## config.mk

```make
export PLATFORM = asap7
export DESIGN_NAME = morse_decoder_flat
export DESIGN_NICKNAME = d
export VERILOG_FILES = /design/src/rtl/morse_pkg.sv /design/src/rtl/morse_decoder_if.sv /design/src/rtl/morse_run_counter.sv /design/src/rtl/morse_decoder.sv /design/src/flat_wrapper.sv
export SDC_FILE = /design/constraint.sdc
export NUM_CORES = 1
export LEC_CHECK = 0
export BUFFER_PORTS_ARGS = -buffer_cell BUFx4_ASAP7_75t_R
export CAP_MARGIN = 10
export CORE_MARGIN = 3
export CORE_UTILIZATION = 50
export CORNER = BC
export CTS_BUF_LIST = BUFx8_ASAP7_75t_R
export CTS_CLUSTER_DIAMETER = 40
export DETAILED_ROUTE_END_ITERATION = 8
export GPL_ROUTABILITY_DRIVEN = 0
export PLACE_DENSITY = 0.75
export SYNTH_ARGS = -nofsm -noshare
export SYNTH_HDL_FRONTEND = slang
export SYNTH_HIERARCHICAL = 1
export SYNTH_MINIMUM_KEEP_SIZE = 0
export SYNTH_SLANG_ARGS = --single-unit
```

## constraint.sdc

```tcl
# times in ps, capacitances in fF
create_clock -name clock -period 570 [get_ports clock]
set_input_delay 171 -clock clock [delete_from_list [all_inputs] [get_ports clock]]
set_output_delay 171 -clock clock [all_outputs]
set_load 2 [all_outputs]
```

## src/rtl/morse_pkg.sv

```systemverilog
`default_nettype none
// ============================================================================
//  Module   : morse_pkg
//  Purpose  : Shared Morse definitions. It holds the letter codes, the S..Z
//             pattern table, the FSM states and the run-counter operations.
//  Revision : 1.0  initial release
// ============================================================================
package morse_pkg;

    localparam logic [2:0] LETTER_S = 3'd0;
    localparam logic [2:0] LETTER_T = 3'd1;
    localparam logic [2:0] LETTER_U = 3'd2;
    localparam logic [2:0] LETTER_V = 3'd3;
    localparam logic [2:0] LETTER_W = 3'd4;
    localparam logic [2:0] LETTER_X = 3'd5;
    localparam logic [2:0] LETTER_Y = 3'd6;
    localparam logic [2:0] LETTER_Z = 3'd7;

    // Bit i of pattern is 1 when symbol i (first sent = 0) is a dash.
    typedef struct packed {
        logic [2:0] count;
        logic [3:0] pattern;
    } letter_entry_t;

    // Indexed by letter code. The transmitter's letter mux reads the same table.
    localparam letter_entry_t LETTER_TABLE [0:7] = '{
        '{count: 3'd3, pattern: 4'b0000},   // S ...
        '{count: 3'd1, pattern: 4'b0001},   // T -
        '{count: 3'd3, pattern: 4'b0100},   // U ..-
        '{count: 3'd4, pattern: 4'b1000},   // V ...-
        '{count: 3'd3, pattern: 4'b0110},   // W .--
        '{count: 3'd4, pattern: 4'b1001},   // X -..-
        '{count: 3'd4, pattern: 4'b1101},   // Y -.--
        '{count: 3'd4, pattern: 4'b0011}    // Z --..
    };

    typedef enum logic [1:0] {
        IDLE  = 2'd0,
        MARK  = 2'd1,
        SPACE = 2'd2
    } state_e;

    typedef enum logic [1:0] {
        CTR_HOLD  = 2'd0,
        CTR_CLEAR = 2'd1,
        CTR_LOAD1 = 2'd2,
        CTR_INC   = 2'd3
    } ctr_op_e;

    // Returns {hit, code}. The code is 0 when no entry matches.
    function automatic logic [3:0] match_letter(input logic [2:0] cnt,
                                                input logic [3:0] pat);
        logic [3:0] result;
        result = 4'b0000;
        for (int k = 0; k < 8; k++) begin
            if (!result[3] && LETTER_TABLE[k].count == cnt &&
                LETTER_TABLE[k].pattern == pat) begin
                result = {1'b1, 3'(k)};
            end
        end
        return result;
    endfunction

endpackage
`default_nettype wire

```

## src/rtl/morse_decoder_if.sv

```systemverilog
`default_nettype none
// ============================================================================
//  Module   : morse_decoder_if
//  Purpose  : Line input and decoded-letter outputs of the Morse decoder.
//             The master side drives the line. The slave side is the decoder.
//  Revision : 1.0  initial release
// ============================================================================
interface morse_decoder_if;
    logic       line_in;
    logic       letter_valid;
    logic [2:0] letter_code;
    logic       letter_match;
    logic [2:0] sym_count;
    logic [3:0] sym_pattern;
    logic       error;

    modport master (
        output line_in,
        input  letter_valid, letter_code, letter_match,
               sym_count, sym_pattern, error
    );

    modport slave (
        input  line_in,
        output letter_valid, letter_code, letter_match,
               sym_count, sym_pattern, error
    );
endinterface
`default_nettype wire

```

## src/rtl/morse_run_counter.sv

```systemverilog
`default_nettype none
// ============================================================================
//  Module   : morse_run_counter
//  Purpose  : Saturating run-length counter. It supports clear, load-one and
//             increment operations and never wraps past MAX_COUNT.
//  Revision : 1.0  initial release
// ============================================================================
module morse_run_counter
    import morse_pkg::*;
#(
    parameter int MAX_COUNT = 16,
    parameter int WIDTH     = $clog2(MAX_COUNT + 1)
) (
    input  wire logic             clock,
    input  wire logic             resetn,
    input  wire ctr_op_e          op,
    output logic      [WIDTH-1:0] count
);

    localparam logic [WIDTH-1:0] c_max = WIDTH'(MAX_COUNT);

    logic [WIDTH-1:0] r_count;

    // Apply the requested operation. Increment holds once the limit is reached.
    always_ff @(posedge clock) begin
        if (!resetn) begin
            r_count <= '0;
        end else begin
            case (op)
                CTR_CLEAR: r_count <= '0;
                CTR_LOAD1: r_count <= WIDTH'(1);
                CTR_INC:   if (r_count != c_max) r_count <= r_count + WIDTH'(1);
                default:   r_count <= r_count;
            endcase
        end
    end

    assign count = r_count;

endmodule
`default_nettype wire

```

## src/rtl/morse_decoder.sv

```systemverilog
`default_nettype none
// ============================================================================
//  Module   : morse_decoder
//  Purpose  : Measures mark/space runs on a Morse line. It classifies marks as
//             dot or dash and reports each letter at the inter-letter gap.
//  Revision : 1.0  initial release
// ============================================================================
module morse_decoder
    import morse_pkg::*;
#(
    parameter int UNIT_CYCLES = 25000000
) (
    input  wire logic     clock,
    input  wire logic     resetn,
    morse_decoder_if.slave bus
);

    localparam int               c_max_run  = 4 * UNIT_CYCLES;
    localparam int               c_width    = $clog2(c_max_run + 1);
    localparam logic [c_width-1:0] c_dash_min = c_width'(2 * UNIT_CYCLES);
    // Counter value on the edge before the gap is complete.
    localparam logic [c_width-1:0] c_gap_last = c_width'(3 * UNIT_CYCLES - 1);

    state_e             r_state;
    logic [2:0]         r_acc_count;
    logic [3:0]         r_acc_pattern;
    logic               r_overflow;

    logic               r_letter_valid;
    logic [2:0]         r_letter_code;
    logic               r_letter_match;
    logic [2:0]         r_sym_count;
    logic [3:0]         r_sym_pattern;
    logic               r_error;

    logic [c_width-1:0] w_run;
    ctr_op_e            w_ctr_op;
    logic               w_emit;
    logic               w_is_dash;
    logic [3:0]         w_lookup;

    morse_run_counter #(
        .MAX_COUNT (c_max_run),
        .WIDTH     (c_width)
    ) u_run_counter (
        .clock  (clock),
        .resetn (resetn),
        .op     (w_ctr_op),
        .count  (w_run)
    );

    assign w_emit    = (r_state == SPACE) && !bus.line_in && (w_run == c_gap_last);
    assign w_is_dash = (w_run >= c_dash_min);
    assign w_lookup  = match_letter(r_acc_count, r_acc_pattern);

    // Choose the run-counter operation. Every line transition restarts the count at 1.
    always_comb begin
        w_ctr_op = CTR_HOLD;
        case (r_state)
            IDLE:    w_ctr_op = bus.line_in ? CTR_LOAD1 : CTR_HOLD;
            MARK:    w_ctr_op = bus.line_in ? CTR_INC   : CTR_LOAD1;
            SPACE:   w_ctr_op = bus.line_in ? CTR_LOAD1 : (w_emit ? CTR_CLEAR : CTR_INC);
            default: w_ctr_op = CTR_CLEAR;
        endcase
    end

    // Letter FSM. It accumulates symbols and registers the decoded outputs at the gap.
    always_ff @(posedge clock) begin
        if (!resetn) begin
            r_state        <= IDLE;
            r_acc_count    <= 3'd0;
            r_acc_pattern  <= 4'd0;
            r_overflow     <= 1'b0;
            r_letter_valid <= 1'b0;
            r_letter_code  <= 3'd0;
            r_letter_match <= 1'b0;
            r_sym_count    <= 3'd0;
            r_sym_pattern  <= 4'd0;
            r_error        <= 1'b0;
        end else begin
            r_letter_valid <= 1'b0;
            case (r_state)
                IDLE: begin
                    if (bus.line_in) r_state <= MARK;
                end
                MARK: begin
                    if (!bus.line_in) begin
                        r_state <= SPACE;
                        if (r_acc_count == 3'd4) begin
                            r_overflow <= 1'b1;
                        end else begin
                            r_acc_pattern[r_acc_count[1:0]] <= w_is_dash;
                            r_acc_count <= r_acc_count + 3'd1;
                        end
                    end
                end
                SPACE: begin
                    if (bus.line_in) begin
                        r_state <= MARK;
                    end else if (w_emit) begin
                        r_state        <= IDLE;
                        r_letter_valid <= 1'b1;
                        r_sym_count    <= r_acc_count;
                        r_sym_pattern  <= r_acc_pattern;
                        r_error        <= r_overflow;
                        r_letter_match <= r_overflow ? 1'b0 : w_lookup[3];
                        r_letter_code  <= r_overflow ? 3'd0 : w_lookup[2:0];
                        r_acc_count    <= 3'd0;
                        r_acc_pattern  <= 4'd0;
                        r_overflow     <= 1'b0;
                    end
                end
                default: r_state <= IDLE;
            endcase
        end
    end

    assign bus.letter_valid = r_letter_valid;
    assign bus.letter_code  = r_letter_code;
    assign bus.letter_match = r_letter_match;
    assign bus.sym_count    = r_sym_count;
    assign bus.sym_pattern  = r_sym_pattern;
    assign bus.error        = r_error;

endmodule
`default_nettype wire

```

## src/flat_wrapper.sv

```systemverilog
// flat-port wrapper written by rule: the top's interface ports become plain ports
module morse_decoder_flat import morse_pkg::*;
#(
    parameter int UNIT_CYCLES = 25000000
)
  (clock, resetn, bus_line_in, bus_letter_valid, bus_letter_code, bus_letter_match, bus_sym_count, bus_sym_pattern, bus_error);
  morse_decoder_if bus_i ();
  input  wire logic clock;
  input  wire logic resetn;
  input wire logic [$bits(bus_i.line_in)-1:0] bus_line_in;
  output wire logic [$bits(bus_i.letter_valid)-1:0] bus_letter_valid;
  output wire logic [$bits(bus_i.letter_code)-1:0] bus_letter_code;
  output wire logic [$bits(bus_i.letter_match)-1:0] bus_letter_match;
  output wire logic [$bits(bus_i.sym_count)-1:0] bus_sym_count;
  output wire logic [$bits(bus_i.sym_pattern)-1:0] bus_sym_pattern;
  output wire logic [$bits(bus_i.error)-1:0] bus_error;
  assign bus_i.line_in = bus_line_in;
  assign bus_letter_valid = bus_i.letter_valid;
  assign bus_letter_code = bus_i.letter_code;
  assign bus_letter_match = bus_i.letter_match;
  assign bus_sym_count = bus_i.sym_count;
  assign bus_sym_pattern = bus_i.sym_pattern;
  assign bus_error = bus_i.error;
  morse_decoder #(.UNIT_CYCLES(UNIT_CYCLES)) u_core (.clock(clock), .resetn(resetn), .bus(bus_i));
endmodule
```

; ---- After elaboration in Yosys (flattened, before gate mapping)
; Index checks and enable logic that the tools add are counted.
[totals]
elab_cells = 122
regBits = 50
input_bits = 3
output_inout_bits = 13
[op_classes]
eq_ne = 26
n_addsub = 2
bitwise_logic = 3
muxes = 41
magnitude_cmp = 3
reduce_logical = 36
[ops]
columns = operator, count
row1 = $pmux W27 S3, 1
row2 = $mux W4, 12
row3 = $add A27 B1 Y27 const B, 1
row4 = $eq A27 B27 Y1 const B, 1
row5 = $ge A27 B26 Y1 const B, 1
row6 = $mux W27, 1
row7 = $ne A27 B27 Y1 const B, 1
row8 = $logic_and A1 B1 Y1, 18
row9 = $mux W3, 5
row10 = $mux W2, 7
row11 = $eq A4 B4 Y1 const A, 3
row12 = $pmux W2 S3, 2
row13 = $ne A2 B2 Y1 const B, 5
row14 = $reduce_and A5 Y1, 2
row15 = $eq A3 B4 Y1 const A, 2
row16 = $logic_not A1 Y1, 8
row17 = $mux W1, 8
row18 = $pmux W4 S2, 1
row19 = $eq A2 B2 Y1 const B, 3
row20 = $pmux W3 S2, 1
row21 = $reduce_and A3 Y1, 2
row22 = $bwmux W4, 1
row23 = $eq A1 B4 Y1 const A, 1
row24 = $eq A2 B1 Y1 const B, 2
row25 = other kinds (19), 22

; ---- Logic depth before layout (Yosys ltp)
; Gate-level depths: netlist of the first run.
[depth]
ltp_word = 32
depth_mapped = 15
depth_no_buf = 12

; ---- Hierarchy
; Netlist of the first run, hierarchy kept.
[by_module_without_submodules]
columns = module, instances, cells_per_inst, seq_area_each_um2, area_each_um2
row1 = morse_run_counter, 1, 202, 7.873, 24.844
row2 = morse_decoder, 1, 172, 6.707, 20.150

; ---- Worst setup path before layout of the first run
; No wires, ideal clock.
[synth_timing]
path_type = input -> register
start = in bus_line_in
end = reg u_core.u_run_counter.r_count[23] (netlist: u_core/u_run_counter/count[23])
n_path_buf = 3
path_slack_ps = 129.0
cell_stages = 14
arrival_ps = 425.8
t_required_ps = 554.9
setup_ps = 15.1
cell_sequence = INVx3 AND4x2 AND3x1 BUFx6f NAND2x2 BUFx6f AND2x2 AO21x1 NAND3x1 OR5x1 OA31x2 BUFx2 AND5x1 AO211x2
[synth_via]
elab_chain_cells = 9
elab_cells_between_ends = 15
classes_between = eq/ne (4) / mux (6) / reduce/logical (5)
[synth_lines]
columns = element, line_no
row1 = start: declaration, flat_wrapper.sv:10  ; input wire logic [$bits(bus_i.line_in)-1:0] bus_line_in;
row2 = $logic_not A1 Y1, morse_decoder.sv:52  ; assign w_emit = (r_state == SPACE) && !bus.line_in && (w_run == c_gap_last);
row3 = $logic_and A1 B1 Y1 (2 in series), morse_decoder.sv:52
row4 = $mux W2 (2 in series), morse_decoder.sv:62  ; SPACE: w_ctr_op = bus.line_in ? CTR_LOAD1 : (w_emit ? CTR_CLEAR : CTR_INC);
row5 = $pmux W2 S3 *, morse_decoder.sv:59  ; case (r_state)
row6 = named net u_core.w_ctr_op[1], morse_decoder.sv:37  ; ctr_op_e w_ctr_op;
row7 = $eq A2 B2 Y1 or $eq A2 B1 Y1 (tied branches), morse_run_counter.sv:29  ; case (op)
row8 = $ne A2 B2 Y1 (no line) or $reduce_bool A3 Y1 (tied branches), --
row9 = $reduce_and A2 Y1 (no line), --
row10 = end signal: assignment, morse_run_counter.sv:32  ; CTR_INC: if (r_count != c_max) r_count <= r_count + WIDTH'(1);
row11 = end signal: assignment, morse_run_counter.sv:33  ; default: r_count <= r_count;
row12 = end: declaration, morse_run_counter.sv:22  ; logic [WIDTH-1:0] r_count;
; Mark *: on every way through the listed nets, which the timed path passes. The rest lies on a longest branch.
; A chain may end at the register's enable or synchronous reset.

; ---- Final worst setup path of the first run
[layout_timing]
start = in bus_line_in
end = reg u_core.u_run_counter.r_count[19] (netlist: u_core/u_run_counter/count[19])
; Same word-level chain as after synthesis.

==> impl_metrics.json, run 1 <==
{
  "rows": 34,
  "area_delta_synth_final_pct": 6.84,
  "finalSetupViolCount": 0,
  "synth_area_per_cell_um2": 0.120,
  "status": "finished clean",
  "die_x_um": 15.5,
  "syn-num-nets": 377,
  "clk_latency_ps": 39,
  "max-vdd-ir-drop_mv": 1.96,
  "clk_path_buf_depth": 2,
  "nNetsFinal": 381,
  "cts_sinks": 50,
  "cap_violations": 0,
  "gr-usage-all-layers": 0.0432,
  "p_seq_frac": 0.523,
  "slowest_stage": "NOR2x1",
  "powerDensity_nw_per_um2": 5380,
  "layout_common_cells": "INVx1 (62), DFFHQNx1 (50), AO21x1 (22)",
  "yosys.cell_types.count": 40,
  "start_kind": "input port",
  "fin_crit_sh": 0.807,
  "async_flop_share": 0,
  "relSlewSlack": 0.686,
  "cts_repair_resize_count": 0,
  "ys_ff_latch": 50,
  "routed_via_density": 7.69,
  "dp_worst_setup_slack_ps": 65.5,
  "htreeDepth": 2,
  "die_h_um": 15.5,
  "final_common_cell": "INVx1",
  "drtIter0Drc": 134,
  "period_minus_slack_ps": 460,
  "pwr-share-comb": 0.093,
  "cp_num_buf_inv": 2,
  "timing.hold.ws_ps": 40.3,
  "cts_root_buffer": "BUFx8",
  "diodes": 0,
  "post-route-drc-count": 0,
  "yosysSeqAreaShare": 0.324,
  "cts_tree": "done",
  "yosysTopAreaCellShare": 0.324,
  "cts_hold_buf": 0,
  "path_clk_slew_ps": 17,
  "crit_path_end_kind": "flop",
  "fin_skew_ps": 3.09,
  "routed_wl_um": 885,
  "cp_max_fo": 19,
  "ant_nets": 0,
  "critPathRequiredTime_ps": 606,
  "fin_cells": 447,
  "final_util": 0.554,
  "cts_setup_buffers": 0,
  "grt_pass1_vias": 3017,
  "power.net_switching_mw": 0.0652,
  "drive_gt1_frac": 0.296,
  "dr.pass1.iters": 3,
  "switching_share": 0.252,
  "fmax_mhz": 2170,
  "p_leak_nw": 31.5,
  "slowest_delay_ps": 53,
  "die_area_um2": 240,
  "crit_type": "in2reg",
  "vias": 3439,
  "synth.cell_area_um2": 45.0,
  "cts_buffers": 5,
  "syn_inst": 374,
  "grt_max_degree": 33,
  "final.setup.worst_slack_ps": 110,
  "io_buffers": 15,
  "cp_cell_sequence": "BUFx4 -> INVx3 -> AND4x2 -> AND3x1 -> NAND2x2 -> AND2x2 -> AO21x1 -> NAND3x1 -> OR5x1 -> OA31x2 -> NOR2x1 -> AO221x2",
  "tns_ps": 0,
  "io_pins": 16,
  "finalHoldViolations": 0,
  "detail_route.wl_per_cell_um": 1.98,
  "p_int_mw": 0.193,
  "ys.flop_type": "DFFHQNx1",
  "hpwl_um": 665,
  "crit_family": "simple AND/OR/NAND/NOR gates",
  "slew_viol_final": 0,
  "arrival_ps": 496,
  "dpl.cell_count": 439,
  "core_um2": 86.8,
  "yosys_warnings": 34,
  "tightest_slew_ps": 100,
  "rsz0062_at_grt": "no",
  "initial_utilization": 0.519,
  "clkPwrFrac": 0.384,
  "min_path_type": "reg2reg",
  "gr-total-overflow": 0,
  "synth.area.top_cells": "DFFHQNx1 (32%), INVx1 (6.0%), OA211x2 (4.4%)",
  "yosysTopAreaCell": "DFFHQNx1",
  "grt_pass1_wl_um": 1420
}
## kinds of logic (layout without fill, tap and decap cells)
| group | Yosys count | after routing | synth area share |
|---|---|---|---|
| buffers and inverters | 86 | 91 | 0.108 |
| and+or+nand+nor | 141 | 141 | 0.308 |
| AOI/OAI and AO/OA | 95 | 95 | 0.252 |
| xor gates and xnor gates | 2 | 2 | 0.00713 |
| DFF | 50 | 50 | 0.324 |
## final cells by class
class	instances	area (µm²)
Clock buffer	6	1.05
Multi-Input combinational cell	238	25.5
Tap cell	68	1.98
Fill cell	474	38.7
Inverter	65	2.92
Timing Repair Buffer	18	1.79
Clock inverter	2	0.204
Sequential cell	50	14.6
## power groups by stage
stage                     Clock, mW  Sequential (mW)  Combinational, mW
final                        0.0991            0.135             0.0240
after global placement            0            0.140             0.0237
after detailed placement          0            0.140             0.0239
after CTS                     0.100            0.135             0.0240
after global routing          0.104            0.135             0.0251
after floorplan                   0            0.139             0.0239
## worst paths after layout
path / startpoint / to / slack (ps) / cells past startpoint
max: bus_line_in / u_core/u_run_counter/count[19] / 110 / 12
min: u_core/u_run_counter/count[3] / u_core/u_run_counter/count[3] / 40 / 1
min reg2reg: u_core/u_run_counter/count[3] / u_core/u_run_counter/count[3] / 40 / 1
max reg2reg: u_core/u_run_counter/count[11] / u_core/u_run_counter/count[19] / 176 / 12
## registers in the layout (all words and copies together), names as in the netlist
name                        count
u_core/bus.sym_count            3
u_core/r_acc_count              3
u_core/bus.letter_match         1
u_core/r_acc_pattern            4
u_core/bus.letter_valid         1
u_core/bus.letter_code          3
u_core/bus.error                1
u_core/r_state                  2
u_core/r_overflow               1
u_core/u_run_counter/count     27
u_core/bus.sym_pattern          4
## per-stage QoR
stage | power [mW] | area [µm²]
global placement | 0.164 | 46.8
global route | 0.264 | 48.1
finish | 0.258 | 48.1
detailed placement | 0.164 | 46.8
CTS | 0.259 | 48.1
floorplan | 0.163 | 45.0
## per-layer routing
metal  wire [µm]  track usage  vias up
M1             -            -     1341
M2           352        0.100     1865
M3           441       0.0883      211
M4            77       0.0109       22
M5            13      0.00817        0
M6             0            0        0
M7             0            0        -
## synthesized netlist by cell type (all sizes together), types with 7 or more instances
cell type and instances:
OR3 11, NAND2 16, OA211 17, OR2 8, OA21 18, AND2 19
OR5 8, NOR2 15, INV 65, BUF 21, AND5 8, AO21 22
OR4 12, AO32 7, AND3 21, DFFHQN 50, AND4 17
No activity file was read; power rests on OpenSTA's default activity.
==> inputs of run 2 (changes only) <==
==> constraint.sdc (replaced) <==
# times in ps, capacitances in fF
create_clock -name clock -period 470 [get_ports clock]
set_input_delay 141 -clock clock [delete_from_list [all_inputs] [get_ports clock]]
set_output_delay 141 -clock clock [all_outputs]
set_load 2 [all_outputs]
==> run 2 against run 1 <==
Die area did not move; clock skew hardly changed; count of clock-buffer cells in the layout decreased by 1; setup slack worse by 34 ps; largest cell class unchanged.
==> impl_metrics.json, run 2 (synthesis results as in run 1) <==
{
  "multi_input_area_um2": 25.5,
  "arrival_ps": 430,
  "detail_route.wl_per_cell_um": 1.96,
  "cts_tree": "done",
  "vias": 3354,
  "fin_cells": 449,
  "io_pins": 16,
  "m2Wirelength_um": 367,
  "diodes": 0,
  "dpl.cell_count": 441,
  "post-route-drc-count": 0,
  "cp_num_buf_inv": 2,
  "die_area_um2": 240,
  "start_kind": "input port",
  "drtIter0Drc": 88,
  "clk_latency_ps": 38,
  "area_delta_synth_final_pct": 6.80,
  "cts_buffers": 5,
  "cts_setup_buffers": 0,
  "status": "finished clean",
  "core_um2": 86.8,
  "relSlewSlack": 0.695,
  "m3RoutedLength_um": 417,
  "die_x_um": 15.5,
  "slowest_delay_ps": 46,
  "clk_path_buf_depth": 2,
  "fillerInstances": 475,
  "largest_register_ffs": 27,
  "grt_max_degree": 33,
  "min_path_type": "reg2reg",
  "cp_cell_sequence": "BUFx4 -> INVx3 -> AND4x2 -> AND3x1 -> NAND2x2 -> AND2x2 -> AO21x1 -> NAND3x1 -> OR5x1 -> OA31x2 -> NOR2x1 -> AO32x1",
  "routed_wl_um": 879,
  "fmax_mhz": 2540,
  "die_h_um": 15.5,
  "finalSetupViolCount": 0,
  "ant_nets": 0,
  "crit_path_end_kind": "flop",
  "crit_family": "simple AND/OR/NAND/NOR gates",
  "tightest_slew_ps": 97.6,
  "regArea_um2": 14.6,
  "drive_gt1_frac": 0.299,
  "slew_viol_final": 0,
  "dr.pass1.iters": 4,
  "cp_max_fo": 16,
  "hpwl_um": 661,
  "crit_type": "in2reg",
  "grt_pass1_wl_um": 1430,
  "rsz0062_at_grt": "no",
  "fin_crit_sh": 0.838,
  "cts_sinks": 50,
  "slowest_stage": "NOR2x1",
  "powerDensity_nw_per_um2": 6250,
  "wl_m4_um": 80,
  "max-vdd-ir-drop_mv": 1.98,
  "period_minus_slack_ps": 394,
  "tns_ps": 0,
  "layout_common_cells": "INVx1 (62), DFFHQNx1 (50), AO21x1 (22)",
  "design_area_um2": 48.1,
  "final_common_cell": "INVx1",
  "post_dp_cell_area_um2": 47.0,
  "gr-total-overflow": 0,
  "cts_hold_buf": 0,
  "cts_root_buffer": "BUFx8",
  "fin_skew_ps": 3.05,
  "routed_via_density": 7.47,
  "path_clk_slew_ps": 15,
  "nNetsFinal": 383,
  "finalHoldViolations": 0,
  "htreeDepth": 2,
  "io_buffers": 15,
  "initial_utilization": 0.519,
  "critPathRequiredTime_ps": 506,
  "cap_violations": 0,
  "grt_pass1_vias": 3013,
  "cts_repair_resize_count": 0,
  "gr-usage-all-layers": 0.0430,
  "rows": 34,
  "p_leak_nw": 31.5
}
[run 2: changes by cell type in the layout (fill, tap and decap cells not counted), sizes merged]
cell  change
BUF       +1
INV       +1
[run 2: path summary, 6_finish.rpt]
| check | startpoint | to | slack (ps) | depth (start not counted) |
|---|---|---|---|---|
| setup reg to reg | u_core/u_run_counter/count[11] | u_core/u_run_counter/count[6] | 97 | 13 |
| hold / removal | u_core/u_run_counter/count[3] | u_core/u_run_counter/count[3] | 40 | 1 |
| setup / recovery | bus_line_in | u_core/u_run_counter/count[12] | 76 | 12 |
| hold reg to reg | u_core/u_run_counter/count[3] | u_core/u_run_counter/count[3] | 40 | 1 |
[run 2: area by class of cell]
type,count,share of cell area
clock inverter,3,0.00394
sequential,50,0.303
clock buffer,5,0.0182
timing repair buffer,20,0.0410
multi-input combinational,238,0.532
tap,68,0.0413
inverter,65,0.0607
[run 2: layer usage]
metal	up-vias	part of all wire	global-route usage
M1	1345	-	-
M2	1799	0.42	0.105
M3	193	0.47	0.0840
M4	17	0.091	0.0103
M5	0	0.015	0.00752
M6	0	0	0
M7	-	0	0
[run 2: report_power, final]
part / switching (mW) / internal [mW] / total [mW]
clock: 0.0556 / 0.0509 / 0.107
combinational: 0.0180 / 0.0117 / 0.0297
sequential: 0.00252 / 0.162 / 0.164
[run 2: stage by stage]
step | hold WS, ps | power, mW | utilization | worst slack (ps)
finish | 40.4 | 0.300 | 0.554 | 76.1
floorplan | 38.1 | 0.197 | - | 59.0
global placement | 40.4 | 0.199 | 0.542 | 39.7
global route | 42.1 | 0.307 | 0.554 | 70.3
CTS | 40.5 | 0.301 | 0.554 | 79.4
detailed placement | 40.2 | 0.199 | 0.542 | 32.6
==> inputs of run 3 (changes only) <==
==> constraint.sdc (replaced) <==
# times in ps, capacitances in fF
create_clock -name clock -period 410 [get_ports clock]
set_input_delay 123 -clock clock [delete_from_list [all_inputs] [get_ports clock]]
set_output_delay 123 -clock clock [all_outputs]
set_load 2 [all_outputs]
==> run 3 against run 2 <==
Cell area up 0.73%; clock power up 24%; non-clock buffer count up 2; largest power group unchanged.
==> impl_metrics.json, run 3 (synthesis results as in run 1) <==
{
  "status": "finished clean",
  "relSlewSlack": 0.775,
  "m2Wirelength_um": 363,
  "drtIter0Drc": 135,
  "cp_max_fo": 17,
  "final.setup.worst_slack_ps": 47.7,
  "io_pins": 16,
  "area_delta_synth_final_pct": 7.58,
  "final_common_cell": "INVx1",
  "cts_setup_buffers": 0,
  "dp_worst_setup_slack_ps": 7.10,
  "ant_nets": 0,
  "initial_utilization": 0.519,
  "crit_type": "in2reg",
  "cts_sinks": 50,
  "diodes": 0,
  "cts_hold_buf": 0,
  "detail_route.wl_per_cell_um": 2.01,
  "period_minus_slack_ps": 362,
  "rsz0062_at_grt": "no",
  "max-vdd-ir-drop_mv": 2.16,
  "vias": 3444,
  "clk_latency_ps": 39,
  "tightest_slew_ps": 72.1,
  "min_path_type": "reg2reg",
  "cap_violations": 0,
  "largest_register_ffs": 27,
  "gr-usage-all-layers": 0.0440,
  "power_mw": 0.356,
  "wl_m4_um": 77,
  "post_dp_cell_area_um2": 47.2,
  "fin_skew_ps": 3.67,
  "die_h_um": 15.5,
  "powerDensity_nw_per_um2": 7360,
  "arrival_ps": 392,
  "die_area_um2": 240,
  "post-route-drc-count": 0,
  "drive_gt1_frac": 0.303,
  "hpwl_um": 668,
  "htreeDepth": 2,
  "fin_crit_sh": 0.884,
  "clk_path_buf_depth": 2,
  "grt_pass1_wl_um": 1460,
  "die_x_um": 15.5,
  "critPathRequiredTime_ps": 440,
  "tns_ps": 0,
  "routed_wl_um": 905,
  "timing.hold.ws_ps": 41.3,
  "layout_common_cells": "INVx1 (62), DFFHQNx1 (50), AO21x1 (22)",
  "grt_max_degree": 33,
  "io_buffers": 15,
  "start_kind": "input port",
  "routed_via_density": 7.64,
  "fillerInstances": 451,
  "finalSetupViolCount": 0,
  "p_leak_nw": 31.9,
  "cts_buffers": 5,
  "core_um2": 86.8,
  "cts_root_buffer": "BUFx8",
  "crit_path_end_kind": "flop",
  "m3RoutedLength_um": 448,
  "rows": 34,
  "cts_tree": "done",
  "gr-total-overflow": 0,
  "design_area_um2": 48.4,
  "slew_viol_final": 0,
  "path_clk_slew_ps": 17,
  "nNetsFinal": 385,
  "cts_repair_resize_count": 0,
  "dr.pass1.iters": 4,
  "fmax_mhz": 2760,
  "grt_pass1_vias": 3083,
  "finalHoldViolations": 0
}
-- run 3: critical path, stage by stage --
cell and delay [ps]:
BUFx4 18, INVx3 9, AND4x2 26, AND3x1 26
NAND2x2 8, AND2x2 16, AO21x1 25, NAND3x1 15
OR5x1 23, OA31x2 24, BUFx3 24, AND5x1 33
AO211x2 17
-- run 3: final timing paths --
kind | startpoint | endpoint | slack [ps] | depth (start not counted)
hold / removal | u_core/u_run_counter/count[3] | u_core/u_run_counter/count[3] | 41 | 1
setup reg to reg | u_core/u_run_counter/count[11] | u_core/u_run_counter/count[23] | 50 | 13
hold reg to reg | u_core/u_run_counter/count[3] | u_core/u_run_counter/count[3] | 41 | 1
setup / recovery | bus_line_in | u_core/u_run_counter/count[23] | 48 | 13
-- run 3: report_power, final --
group	leakage, nW	internal, mW	switching, mW	total (mW)
Sequential	8.23	0.185	0.00290	0.188
Clock	1.01	0.0616	0.0717	0.133
Combinational	22.7	0.0142	0.0208	0.0350
-- run 3: stage by stage --
stage,instances,utilization
4_1_cts,451,0.558
6_report,451,0.558
5_1_grt,451,0.558
3_5_place_dp,443,0.544
3_3_place_gp,443,0.544
2_1_floorplan,374,-
-- run 3: per-layer routing --
| layer | share of wire | vias up | track usage |
|---|---|---|---|
| M1 | - | 1349 | - |
| M5 | 0.018 | 0 | 0.00899 |
| M2 | 0.40 | 1862 | 0.104 |
| M6 | 0 | 0 | 0 |
| M3 | 0.50 | 214 | 0.0895 |
| M4 | 0.085 | 19 | 0.00901 |
| M7 | 0 | - | 0 |
-- run 3: cell type report --
cell class,count,area (µm²),share of cell area
Multi-Input combinational cell,238,25.5,0.528
Sequential cell,50,14.6,0.301
Inverter,65,2.92,0.0602
Timing Repair Buffer,22,2.20,0.0455
Tap cell,68,1.98,0.0410
Clock buffer,5,0.875,0.0181
Clock inverter,3,0.306,0.00633
